--- src/rtl/axi4l_regfile.sv ---
// AXI4-Lite slave register file: byte-strobed RW registers, live read-only inputs,
// independent read and write state machines returning OKAY/SLVERR/DECERR.
`timescale 1ns/1ps
module axi4l_regfile #(
  parameter int                            ADDR_WIDTH = 12,
  parameter int                            DATA_WIDTH = 32,
  parameter int                            NUM_REGS   = 16,
  parameter logic [NUM_REGS-1:0]            RO_MASK    = '0,
  parameter logic [NUM_REGS*DATA_WIDTH-1:0] RESET_VAL  = '0
) (
  input  logic                           aclk,
  input  logic                           aresetn,
  input  logic [ADDR_WIDTH-1:0]          awaddr,
  input  logic [2:0]                     awprot,
  input  logic                           awvalid,
  output logic                           awready,
  input  logic [DATA_WIDTH-1:0]          wdata,
  input  logic [DATA_WIDTH/8-1:0]        wstrb,
  input  logic                           wvalid,
  output logic                           wready,
  output logic [1:0]                     bresp,
  output logic                           bvalid,
  input  logic                           bready,
  input  logic [ADDR_WIDTH-1:0]          araddr,
  input  logic [2:0]                     arprot,
  input  logic                           arvalid,
  output logic                           arready,
  output logic [DATA_WIDTH-1:0]          rdata,
  output logic [1:0]                     rresp,
  output logic                           rvalid,
  input  logic                           rready,
  output logic [NUM_REGS*DATA_WIDTH-1:0] reg_out,
  input  logic [NUM_REGS*DATA_WIDTH-1:0] reg_in,
  output logic [NUM_REGS-1:0]            wr_pulse
);

  localparam int STRB_W   = DATA_WIDTH / 8;
  localparam int ADDR_LSB = $clog2(STRB_W);
  localparam int IDX_W    = ADDR_WIDTH - ADDR_LSB;
  localparam int REG_IW   = (NUM_REGS > 1) ? $clog2(NUM_REGS) : 1;
  localparam logic [IDX_W:0] NUM_REGS_C = (IDX_W + 1)'(NUM_REGS);
  localparam logic [1:0] RESP_OKAY   = 2'b00;
  localparam logic [1:0] RESP_SLVERR = 2'b10;
  localparam logic [1:0] RESP_DECERR = 2'b11;

  if (DATA_WIDTH != 32 && DATA_WIDTH != 64) begin : g_bad_width
    $error("axi4l_regfile: DATA_WIDTH must be 32 or 64");
  end

  typedef enum logic {W_IDLE, W_RESP} w_state_t;
  typedef enum logic {R_IDLE, R_DATA} r_state_t;

  w_state_t                w_state;
  r_state_t                r_state;
  logic [DATA_WIDTH-1:0]   regs     [NUM_REGS];
  logic [DATA_WIDTH-1:0]   reg_in_a [NUM_REGS];
  logic [IDX_W-1:0]        aw_idx;
  logic [DATA_WIDTH-1:0]   wdata_q;
  logic [STRB_W-1:0]       wstrb_q;
  logic                    aw_held;
  logic                    w_held;
  logic [IDX_W-1:0]        ar_idx;
  logic [REG_IW-1:0]       aw_sel;
  logic [REG_IW-1:0]       ar_sel;
  logic                    aw_hit;
  logic                    ar_hit;
  logic                    unused_bits;

  for (genvar i = 0; i < NUM_REGS; i++) begin : g_pack
    assign reg_out[i*DATA_WIDTH +: DATA_WIDTH] = regs[i];
    assign reg_in_a[i] = reg_in[i*DATA_WIDTH +: DATA_WIDTH];
  end

  assign ar_idx = araddr[ADDR_WIDTH-1:ADDR_LSB];
  assign aw_sel = aw_idx[REG_IW-1:0];
  assign ar_sel = ar_idx[REG_IW-1:0];
  assign aw_hit = {1'b0, aw_idx} < NUM_REGS_C;
  assign ar_hit = {1'b0, ar_idx} < NUM_REGS_C;
  // Protection bits and sub-word address bits carry no meaning here.
  assign unused_bits = ^{awprot, arprot, awaddr[ADDR_LSB-1:0], araddr[ADDR_LSB-1:0]};

  always_ff @(posedge aclk or negedge aresetn) begin
    if (!aresetn) begin
      w_state  <= W_IDLE;
      awready  <= 1'b0;
      wready   <= 1'b0;
      bvalid   <= 1'b0;
      bresp    <= RESP_OKAY;
      aw_held  <= 1'b0;
      w_held   <= 1'b0;
      aw_idx   <= '0;
      wdata_q  <= '0;
      wstrb_q  <= '0;
      wr_pulse <= '0;
      for (int i = 0; i < NUM_REGS; i++) regs[i] <= RESET_VAL[i*DATA_WIDTH +: DATA_WIDTH];
    end else begin
      wr_pulse <= '0;
      case (w_state)
        W_IDLE: begin
          if (aw_held && w_held) begin
            aw_held <= 1'b0;
            w_held  <= 1'b0;
            bvalid  <= 1'b1;
            w_state <= W_RESP;
            if (!aw_hit) begin
              bresp <= RESP_DECERR;
            end else if (RO_MASK[aw_sel]) begin
              bresp <= RESP_SLVERR;
            end else begin
              bresp            <= RESP_OKAY;
              wr_pulse[aw_sel] <= 1'b1;
              for (int k = 0; k < STRB_W; k++)
                if (wstrb_q[k]) regs[aw_sel][8*k +: 8] <= wdata_q[8*k +: 8];
            end
          end else begin
            if (awready && awvalid) begin
              aw_idx  <= awaddr[ADDR_WIDTH-1:ADDR_LSB];
              aw_held <= 1'b1;
              awready <= 1'b0;
            end else if (!aw_held) begin
              awready <= 1'b1;
            end
            if (wready && wvalid) begin
              wdata_q <= wdata;
              wstrb_q <= wstrb;
              w_held  <= 1'b1;
              wready  <= 1'b0;
            end else if (!w_held) begin
              wready <= 1'b1;
            end
          end
        end
        W_RESP: begin
          if (bready) begin
            bvalid  <= 1'b0;
            awready <= 1'b1;
            wready  <= 1'b1;
            w_state <= W_IDLE;
          end
        end
        default: w_state <= W_IDLE;
      endcase
    end
  end

  // Reads see pre-commit register values because regs update on the same edge.
  always_ff @(posedge aclk or negedge aresetn) begin
    if (!aresetn) begin
      r_state <= R_IDLE;
      arready <= 1'b0;
      rvalid  <= 1'b0;
      rdata   <= '0;
      rresp   <= RESP_OKAY;
    end else begin
      case (r_state)
        R_IDLE: begin
          if (arready && arvalid) begin
            arready <= 1'b0;
            rvalid  <= 1'b1;
            r_state <= R_DATA;
            if (!ar_hit) begin
              rdata <= '0;
              rresp <= RESP_DECERR;
            end else begin
              rdata <= RO_MASK[ar_sel] ? reg_in_a[ar_sel] : regs[ar_sel];
              rresp <= RESP_OKAY;
            end
          end else begin
            arready <= 1'b1;
          end
        end
        R_DATA: begin
          if (rready) begin
            rvalid  <= 1'b0;
            arready <= 1'b1;
            r_state <= R_IDLE;
          end
        end
        default: r_state <= R_IDLE;
      endcase
    end
  end

endmodule
--- config.mk ---
export PLATFORM = ihp-sg13g2
export DESIGN_NAME = axi4l_regfile
export DESIGN_NICKNAME = d
export VERILOG_FILES = /design/src/rtl/axi4l_regfile.sv
export SDC_FILE = /design/constraint.sdc
export NUM_CORES = 1
export LEC_CHECK = 0
export BUFFER_PORTS_ARGS = -buffer_cell sg13g2_buf_2
export CAP_MARGIN = 20
export CORE_MARGIN = 20
export CORE_UTILIZATION = 25
export DETAILED_ROUTE_END_ITERATION = 6
export PLACE_DENSITY = 0.49
export SLEW_MARGIN = 20
export SYNTH_ARGS = -nofsm -noshare
export SYNTH_HDL_FRONTEND = slang
export SYNTH_SLANG_ARGS = --single-unit
--- constraint.sdc ---
create_clock -name aclk -period 4 [get_ports aclk]
set_input_delay 0.8 -clock aclk [delete_from_list [all_inputs] [get_ports aclk]]
set_output_delay 0.8 -clock aclk [all_outputs]
set_load 0.005 [all_outputs]
### Word level (Yosys, flattened, before mapping)

Memory sizes are Yosys's and may differ from the RTL's.
Index checks and enable logic that the tools add are counted.

| word-level totals | value |
|---|---|
| memories kept | 2 |
| output and inout bits | 569 |
| bits in latches | 0 |
| input bits | 585 |
| ROM bits | 32 |
| memory bits (writable) | 0 |
| flip-flop bits (word level) | 619 |

Memory list:

| name | words | bits a word | read ports | clocked after memory_dff | wr ports | line | text |
|---|---|---|---|---|---|---|---|
| (no name shown) | 16 | 1 | 1 | 0 | 0 | 165 | `rdata <= RO_MASK[ar_sel] ? reg_in_a[ar_sel] : regs[ar_sel];` |
| (no name shown) | 16 | 1 | 1 | 0 | 0 | 107 | `end else if (RO_MASK[aw_sel]) begin` |

| cells by class | value |
|---|---|
| add/sub/neg operators | 0 |
| $lt $le $gt $ge | 8 |
| shift operators | 0 |
| multipliers | 0 |
| div/mod/pow operators | 0 |
| muxes and demuxes | 75 |
| bitwise operators | 6 |
| reductions and logical operators | 19 |
| eq/ne operators | 7 |

Operator list:

| kind | number |
|---|---|
| two-way mux 512 bit | 16 |
| bitwise mux 512 bit | 4 |
| demux 32 bit (select 4 bit) | 4 |
| binary-select mux 32 bit (select 4 bit) | 2 |
| two-way mux 32 bit | 7 |
| two-way mux 16 bit | 5 |
| two-way mux 1 bit | 24 |
| two-way mux 24 bit | 1 |
| < comparator 10 x 5 -> 1 bit (second input constant) | 2 |
| case mux 1 bit (2 select lines) | 7 |
| AND reduction 2 bit | 6 |
| AND reduction 3 bit | 4 |
| >= comparator 5 bit (second input constant) | 2 |
| < comparator 4 x 5 -> 1 bit (second input constant) | 2 |
| inequality test 2 bit (second input constant) | 5 |
| inverter 4 -> 5 bit | 2 |
| two-way mux 8 bit | 1 |
| logical AND 1 bit | 6 |
| two-way mux 2 bit | 3 |
| inequality test 3 bit (second input constant) | 2 |
| < comparator 5 x 1 -> 1 bit (second input constant) | 1 |
| demux 1 bit (select 4 bit) | 1 |
| >= comparator 4 x 1 -> 1 bit (second input constant) | 1 |
| inverter 1 bit | 4 |
| other kinds (2) | 3 |

### Logic depth before layout (Yosys ltp)

Gate-level depths: netlist of the first run.

| logic depth | value |
|---|---|
| depth after elaboration | 25 |
| mapped depth | 10 |

### Least setup slack after synthesis of the first run

OpenSTA, ideal clock, no wires.

| timing | value |
|---|---|
| kind | in2reg |
| start point | in araddr[5] |
| end point | reg rdata[24] |
| stages | 7 |
| path buffers | 3 |
| data arrival time | 1.668 ns |
| setup slack | 2.205 ns |
| cell sequence | buf_2 -> buf_2 -> buf_2 -> mux4_1 -> a22oi_1 -> and2_1 -> o21ai_1 |

| on the way | value |
|---|---|
| cells in the longest elaborated chain, start to end | 6 |

RTL lines:

| what | line | text |
|---|---|---|
| start, declared | 24 | `input logic [ADDR_WIDTH-1:0] araddr,` |
| inverter 4 -> 5 bit (not written as such) | 165 |  |
| binary-select mux 32 bit (select 4 bit) | 165 |  |
| two-way mux 32 bit (not written as such) (2 in a row) | 165 |  |
| two-way mux 32 bit | 165 |  |
| two-way mux 32 bit * | 161 | `if (!ar_hit) begin` |
| end signal, assigned | 165 |  |
| end, declared | 28 | `output logic [DATA_WIDTH-1:0] rdata,` |

Every way passes the cells marked *; elsewhere a longest branch is shown, timed or not. The select of a mux whose other input is x is not followed.
A chain may end at the register's enable or synchronous reset.

### Worst setup path after layout of the first run

| timing | value |
|---|---|
| start point | reg aw_idx[4] |
| end point | reg regs (netlist bit reg_out[23]) |

| on the way | value |
|---|---|
| cells in the longest elaborated chain, start to end | 2 |

RTL lines:

| what | line | text |
|---|---|---|
| start, declared | 57 | `logic [IDX_W-1:0] aw_idx;` |
| start signal, assigned | 117 | `aw_idx <= awaddr[ADDR_WIDTH-1:ADDR_LSB];` |
| < comparator 10 x 5 -> 1 bit | 77 | `assign aw_hit = {1'b0, aw_idx} < NUM_REGS_C;` |
| AND reduction 4 bit (no source line) | n/a |  |
| end signal, assigned by index | 113 | `if (wstrb_q[k]) regs[aw_sel][8*k +: 8] <= wdata_q[8*k +: 8];` |
| end, declared | 55 | `logic [DATA_WIDTH-1:0] regs [NUM_REGS];` |

Every way passes these cells.

==> impl_metrics.env, run 1 <==
export IMPL_status="finished, violations left"
export IMPL_violations="fanout limit"
export IMPL_drt_initial_drc_count=828
export IMPL_grt_max_degree=17
export IMPL_dp_worst_setup_slack_ns=1.231
export IMPL_antenna_left=0
export IMPL_gp_congestion=0.6124
export IMPL_cts_sinks=617
export IMPL_antenna_found_initial=1
export IMPL_crit_path_start_kind="flop"
export IMPL_nets=3228
export IMPL_clockBufferDepth=3
export IMPL_drc=0
export IMPL_tap_cells=0
export IMPL_route_metal3_wl_um=86880
export IMPL_rsz0062_at_grt="false"
export IMPL_fin_ws_ns=1.420
export IMPL_routed_top_layer="Metal5"
export IMPL_grt_pass1_vias=20383
export IMPL_syn_to_final_growth_pct=18.65
export IMPL_wl_metal2_um=71210
export IMPL_worstMarginPinSlew_ns=1.169
export IMPL_layout_worst_path_cycle_share=0.6450
export IMPL_routed_wl_um=160000
export IMPL_syn_area_um2=51290
export IMPL_wl_per_cell_um=60.49
export IMPL_fin_area_um2=60860
export IMPL_ys_seq_elements=617
export IMPL_worst_path_largest_cell_delay_ns=0.69
export IMPL_maxSlewViolCount=0
export IMPL_synth_cell_type_count=28
export IMPL_clkLatencyLatePin_ns=0.35
export IMPL_synthSimpleGateAreaFrac=0.04273
export IMPL_grtUsageTotal=0.08284
export IMPL_viasPerCell=6.932
export IMPL_ys_warn_count=1
export IMPL_grt_pass1_wl_um=215000
export IMPL_cts_tree="done"
export IMPL_cts_post_setup_buffers_inserted=0
export IMPL_diodes=0
export IMPL_drive_above_1_share=0.3002
export IMPL_maxCapViolCount=0
export IMPL_setup_viol=0
export IMPL_syn_area_per_cell_um2=27.70
export IMPL_p_leak_nw=9368
export IMPL_ys_seq_area_frac=0.5893
export IMPL_fmaxAchievable_ghz=0.3876
export IMPL_pin_count=1154
export IMPL_cts_root_buffer_cell="buf_16"
export IMPL_overflow=0
export IMPL_num_rows=119
export IMPL_syn_nets=2437
export IMPL_placed_cell_area_um2=56410
export IMPL_metal4_length_um=1799
export IMPL_fillers=12883
export IMPL_fin_skew_ns=0.01527
export IMPL_cp_arrival_ns=2.81
export IMPL_p_total_w=0.01670
export IMPL_muxShareOfSynthArea=0.2918
export IMPL_path_cells="or4_1 > or4_1 > buf_1 > buf_1 > nor3_1 > buf_1 > mux2_1"
export IMPL_tns_ns=0
export IMPL_cts_hold_buf=0
export IMPL_cts_buffers=95
export IMPL_power_per_cell_area_nw_per_um2=274.4
export IMPL_crit_required_ns=4.23
export IMPL_cp_max_fo=6
export IMPL_coreArea_um2=203600
export IMPL_clk_pin_slew_ns=0.02
export IMPL_end_kind="flop"
export IMPL_hold_viol=0
export IMPL_critPathKind="flop to flop"
export IMPL_slew_limit_headroom=0.5339
export IMPL_critPathMostFrequentCell="buf_1"
export IMPL_netlist_instances=1852
export IMPL_period_needed_ns=2.580
export IMPL_vdd_drop_max_uv=4628
export IMPL_synth_compound_area_frac=0.02160
export IMPL_initial_core_util=0.2519
export IMPL_dp_hpwl_um=126900
export IMPL_die_area_um2=243000
export IMPL_vias=18335
export IMPL_synth_comb_area_leader="multiplexers"
export IMPL_drtPass1Iterations=4
export IMPL_htree_levels=4
export IMPL_io_buffers=631
export IMPL_yosys_area_share_xor_xnor=0
export IMPL_cts_resized=0
export IMPL_crit_slowest_cell="nor3_1"
export IMPL_die_height_um=493.0
export IMPL_drv_fanout=1
export IMPL_critical_path_top_delay_family="simple AND/OR/NAND/NOR gates"
export IMPL_hp_class="flop to flop"
export IMPL_crit_buf_inv=3
export IMPL_die_w_um=493.0
==> power breakdown <==
group | total [W] | internal [W] | switching (W)
clock network | 0.00547 | 0.00356 | 0.00190
logic | 0.00190 | 0.000747 | 0.00115
registers | 0.00934 | 0.00900 | 0.000331
total | 0.0167 | 0.0133 | 0.00338
==> cell type report <==
class | count | area [um^2] | area share
sequential | 617 | 30230 | 0.4967
multi-input combinational | 1002 | 18270 | 0.3002
timing repair buffer | 919 | 7869 | 0.1293
clock buffer | 98 | 4445 | 0.07304
inverter | 8 | 43.55 | 0.0007155
clock inverter | 1 | 5.443 | 0.00008944
==> cell usage in the layout (no fill, tap or decap), types with 2 or more instances in the layout <==
master / n
buf_4: 3
mux4_1: 128
buf_1: 275
a21oi_1: 3
nand4_1: 10
dfrbpq_1: 617
nand2b_1: 3
nor3_1: 16
nor2_1: 18
nand3b_1: 2
nor2b_1: 5
a22oi_1: 65
nand3_1: 2
buf_2: 640
buf_16: 98
nand2_1: 58
nor3_2: 49
and2_1: 37
nor4_2: 2
inv_1: 9
or4_1: 4
mux2_1: 556
o21ai_1: 40
==> flip-flops by register name, summed over array words and instances (netlist names) <==
signal    count
reg_out     512
w_state       1
r_state       1
wstrb_q       4
rdata        32
arready       1
wdata_q      32
w_held        1
bresp         1
wr_pulse     16
rvalid        1
aw_idx       10
aw_held       1
rresp         1
awready       1
bvalid        1
wready        1
==> synth_stat cells <==
master	instances	area (um^2)
buf_2	36	326.6
nor3_2	49	800.2
buf_4	31	450.0
a21oi_1	3	27.22
nand2_1	58	420.9
nand2b_1	3	27.22
o21ai_1	40	362.9
a22oi_1	65	705.2
nand3_1	2	18.14
buf_8	44	1038
or2_1	1	9.072
or4_1	4	58.06
and2_1	37	335.7
a21o_1	1	12.70
nor3_1	16	145.2
inv_1	8	43.55
nand3b_1	2	25.40
dfrbpq_1	617	30230
nor2b_1	5	45.36
nor4_2	2	43.55
nand4_1	10	108.9
mux2_1	556	10090
nor2_2	1	10.89
mux4_1	128	4877
and3_1	1	12.70
buf_16	3	136.1
nor2_1	18	130.6
buf_1	111	805.6
==> cell families after synthesis <==
| group | count (synthesis) |
|---|---|
| muxes | 684 |
| DFF | 617 |
| buffers and inverters | 233 |
| and+or+nand+nor | 209 |
| AOI/OAI and AO/OA | 109 |
==> metal layers <==
metal	up-vias	GRT usage
Metal1	8974	-
Metal5	-	0.0002218
Metal2	9128	0.1679
Metal4	10	0.00003403
Metal3	223	0.1627
==> final timing paths <==
check                               start           end  slack (ns)  cells past startpoint
min in group asynchronous         aresetn   wdata_q[19]        0.86                      2
worst max register to register  aw_idx[4]   reg_out[23]        1.42                      7
max in group asynchronous         aresetn  reg_out[106]        2.06                      6
worst min register to register  rdata[11]     rdata[11]        0.28                      2
worst min-delay path            rdata[11]     rdata[11]        0.28                      2
worst max-delay path            aw_idx[4]   reg_out[23]        1.42                      7
==> stage by stage <==
stage	util	cells	hold WS, ns
5_1_grt	0.2989	2645	0.2956
3_3_place_gp	0.2770	2546	0.2777
4_1_cts	0.2989	2645	0.2850
6_report	0.2989	2645	0.2834
3_5_place_dp	0.2770	2546	0.2771
2_1_floorplan	-	1852	0.2699
==> worst register-to-register path: stages (launching register included) <==
cell and delay, ns:
dfrbpq_1 0.18, or4_1 0.32, or4_1 0.30, buf_1 0.24, buf_1 0.20, nor3_1 0.69
buf_1 0.32, mux2_1 0.20
Power figures use the tool's default switching activity.
==> run 2: changes to the inputs <==
--- a/config.mk
+++ b/config.mk
@@ -10,7 +10,7 @@
 export CORE_MARGIN = 20
 export CORE_UTILIZATION = 25
 export DETAILED_ROUTE_END_ITERATION = 6
-export PLACE_DENSITY = 0.49
+export PLACE_DENSITY = 0.5
 export SLEW_MARGIN = 20
 export SYNTH_ARGS = -nofsm -noshare
 export SYNTH_HDL_FRONTEND = slang
==> constraint.sdc (replaced) <==
create_clock -name aclk -period 2.3 [get_ports aclk]
set_input_delay 0.46 -clock aclk [delete_from_list [all_inputs] [get_ports aclk]]
set_output_delay 0.46 -clock aclk [all_outputs]
set_load 0.005 [all_outputs]
==> impl_metrics.env, run 2 (synthesis gave the netlist of run 1 again) <==
export IMPL_gp_congestion=0.6106
export IMPL_grt_pass1_vias=20738
export IMPL_cts_tree="done"
export IMPL_grt_max_degree=17
export IMPL_routed_wl_um=159600
export IMPL_whs_endpoint="r_state"
export IMPL_final_cell_mix="buf_2 (713), dfrbpq_1 (617), mux2_1 (556)"
export IMPL_cts_root_buffer_cell="buf_16"
export IMPL_rsz0062_at_grt="false"
export IMPL_cp_max_fo=8
export IMPL_setup_viol=0
export IMPL_tns_ns=0
export IMPL_crit_required_ns=2.53
export IMPL_coreArea_um2=203600
export IMPL_seq_power_share=0.558
export IMPL_dp_hpwl_um=127300
export IMPL_power_per_cell_area_nw_per_um2=469.1
export IMPL_hp_class="primary input to flop"
export IMPL_end_kind="flop"
export IMPL_switching_share=0.2032
export IMPL_grt_pass1_wl_um=215200
export IMPL_cts_sinks=617
export IMPL_whs_ns=0.2640
export IMPL_metal4_length_um=1408
export IMPL_holdPathStages=2
export IMPL_clkLatencyLatePin_ns=0.36
export IMPL_antenna_found_initial=0
export IMPL_period_needed_ns=1.871
export IMPL_drive_above_1_share=0.3294
export IMPL_cp_arrival_ns=2.10
export IMPL_crit_path_start_kind="flop"
export IMPL_maxCapViolCount=0
export IMPL_min_from="rready"
export IMPL_initial_core_util=0.2519
export IMPL_worstReg2RegStart="aw_idx[8]"
export IMPL_maxSlewViolCount=0
export IMPL_reg2reg_slack_ns=0.43
export IMPL_p_sw_w=0.005913
export IMPL_combPwrFrac=0.116
export IMPL_p_leak_nw=9307
export IMPL_instances_no_fill=2729
export IMPL_largest_register_ffs=512
export IMPL_worstMarginPinSlew_ns=0.5049
export IMPL_cts_buffers=95
export IMPL_overflow=0
export IMPL_vias=18712
export IMPL_htree_levels=4
export IMPL_vdd_drop_max_uv=7847
export IMPL_nets=3312
export IMPL_clk_pin_slew_ns=0.03
export IMPL_route_metal3_wl_um=85460
export IMPL_drtPass1Iterations=4
export IMPL_rr_worst_depth=7
export IMPL_die_height_um=493.0
export IMPL_status="finished, violations left"
export IMPL_internal_power_w=0.02317
export IMPL_drt_initial_drc_count=934
export IMPL_wl_per_cell_um=58.48
export IMPL_viasPerCell=6.857
export IMPL_diodes=0
export IMPL_r2r_end="reg_out[88]"
export IMPL_hold_viol=0
export IMPL_final_common_cell="buf_2"
export IMPL_cts_resized=0
export IMPL_clockBufferDepth=3
export IMPL_die_area_um2=243000
export IMPL_tap_cells=0
export IMPL_die_w_um=493.0
export IMPL_io_buffers=631
export IMPL_fmaxAchievable_ghz=0.5345
export IMPL_cts_post_setup_buffers_inserted=0
export IMPL_layout_worst_path_cycle_share=0.8135
export IMPL_pin_count=1154
export IMPL_wl_metal2_um=72720
export IMPL_grtUsageTotal=0.08250
export IMPL_critPathKind="flop to flop"
export IMPL_pwr_share_clk=0.325
export IMPL_drc=0
export IMPL_num_rows=119
export IMPL_fin_skew_ns=0.01731
export IMPL_slew_limit_headroom=0.7986
export IMPL_syn_to_final_growth_pct=20.90
export IMPL_dpl_cell_count=2630
export IMPL_violations="fanout limit"
export IMPL_drv_fanout=1
export IMPL_cts_hold_buf=0
export IMPL_antenna_left=0
==> run 2: cell types whose count changed in the layout (fill, tap and decap cells not counted) <==
| cell | previous run | this run |
|---|---|---|
| buf_2 | 640 | 713 |
| buf_1 | 275 | 255 |
| buf_8 | 1 | 18 |
| buf_4 | 3 | 16 |
| buf_16 | 98 | 99 |
| inv_1 | 9 | 8 |
| inv_4 | 0 | 1 |
==> run 2: final cells by class <==
class | count | area, um^2
sequential | 617 | 30230
clock inverter | 1 | 10.89
multi-input combinational | 1002 | 18270
clock buffer | 98 | 4424
inverter | 8 | 43.55
timing repair buffer | 1003 | 9043
fill | 12881 | 141600
==> run 2: power by group through the flow <==
stage	Combinational [W]	Sequential (W)	Clock, W
final	0.00338	0.0162	0.00947
after global routing	0.00370	0.0163	0.00992
after CTS	0.00343	0.0162	0.00953
after detailed placement	0.00341	0.0164	0
after global placement	0.00334	0.0163	0
after floorplan	0.00224	0.0160	0
==> run 2: worst max-delay path: stages (launching register included) <==
cell and delay [ns]:
dfrbpq_1 0.18, or4_1 0.30, or4_1 0.23, buf_1 0.22, buf_1 0.17, nor3_1 0.11, buf_1 0.31, mux2_1 0.24
==> run 2: worst max-delay path by stage <==
stage / from / to / slack, ns / depth (start not counted)
after floorplan: araddr[5] / rdata[24] / 0.85 / 7
after global routing: w_held / reg_out[287] / 0.29 / 6
after global placement: araddr[2] / rdata[24] / 0.23 / 7
after CTS: aw_idx[8] / reg_out[280] / 0.37 / 6
after detailed placement: araddr[2] / rdata[24] / 0.23 / 7
final: aw_idx[8] / reg_out[88] / 0.43 / 7
==> run 2: per-stage QoR <==
| stage | worst slack, ns | total power [W] | area [um^2] | utilization |
|---|---|---|---|---|
| after CTS | 0.3703 | 0.02921 | 62010 | 0.3046 |
| after global routing | 0.2950 | 0.02995 | 62010 | 0.3046 |
| final | 0.4290 | 0.02909 | 62010 | 0.3046 |
| after detailed placement | 0.2278 | 0.01978 | 57580 | 0.2828 |
| after floorplan | 0.8455 | 0.01821 | 51290 | - |
| after global placement | 0.2343 | 0.01968 | 57580 | 0.2828 |
==> run 2: per-layer routing <==
metal   share of wire  track usage
Metal3           0.54       0.1595
Metal5              0            0
Metal4         0.0088    0.0004423
Metal2           0.46       0.1702
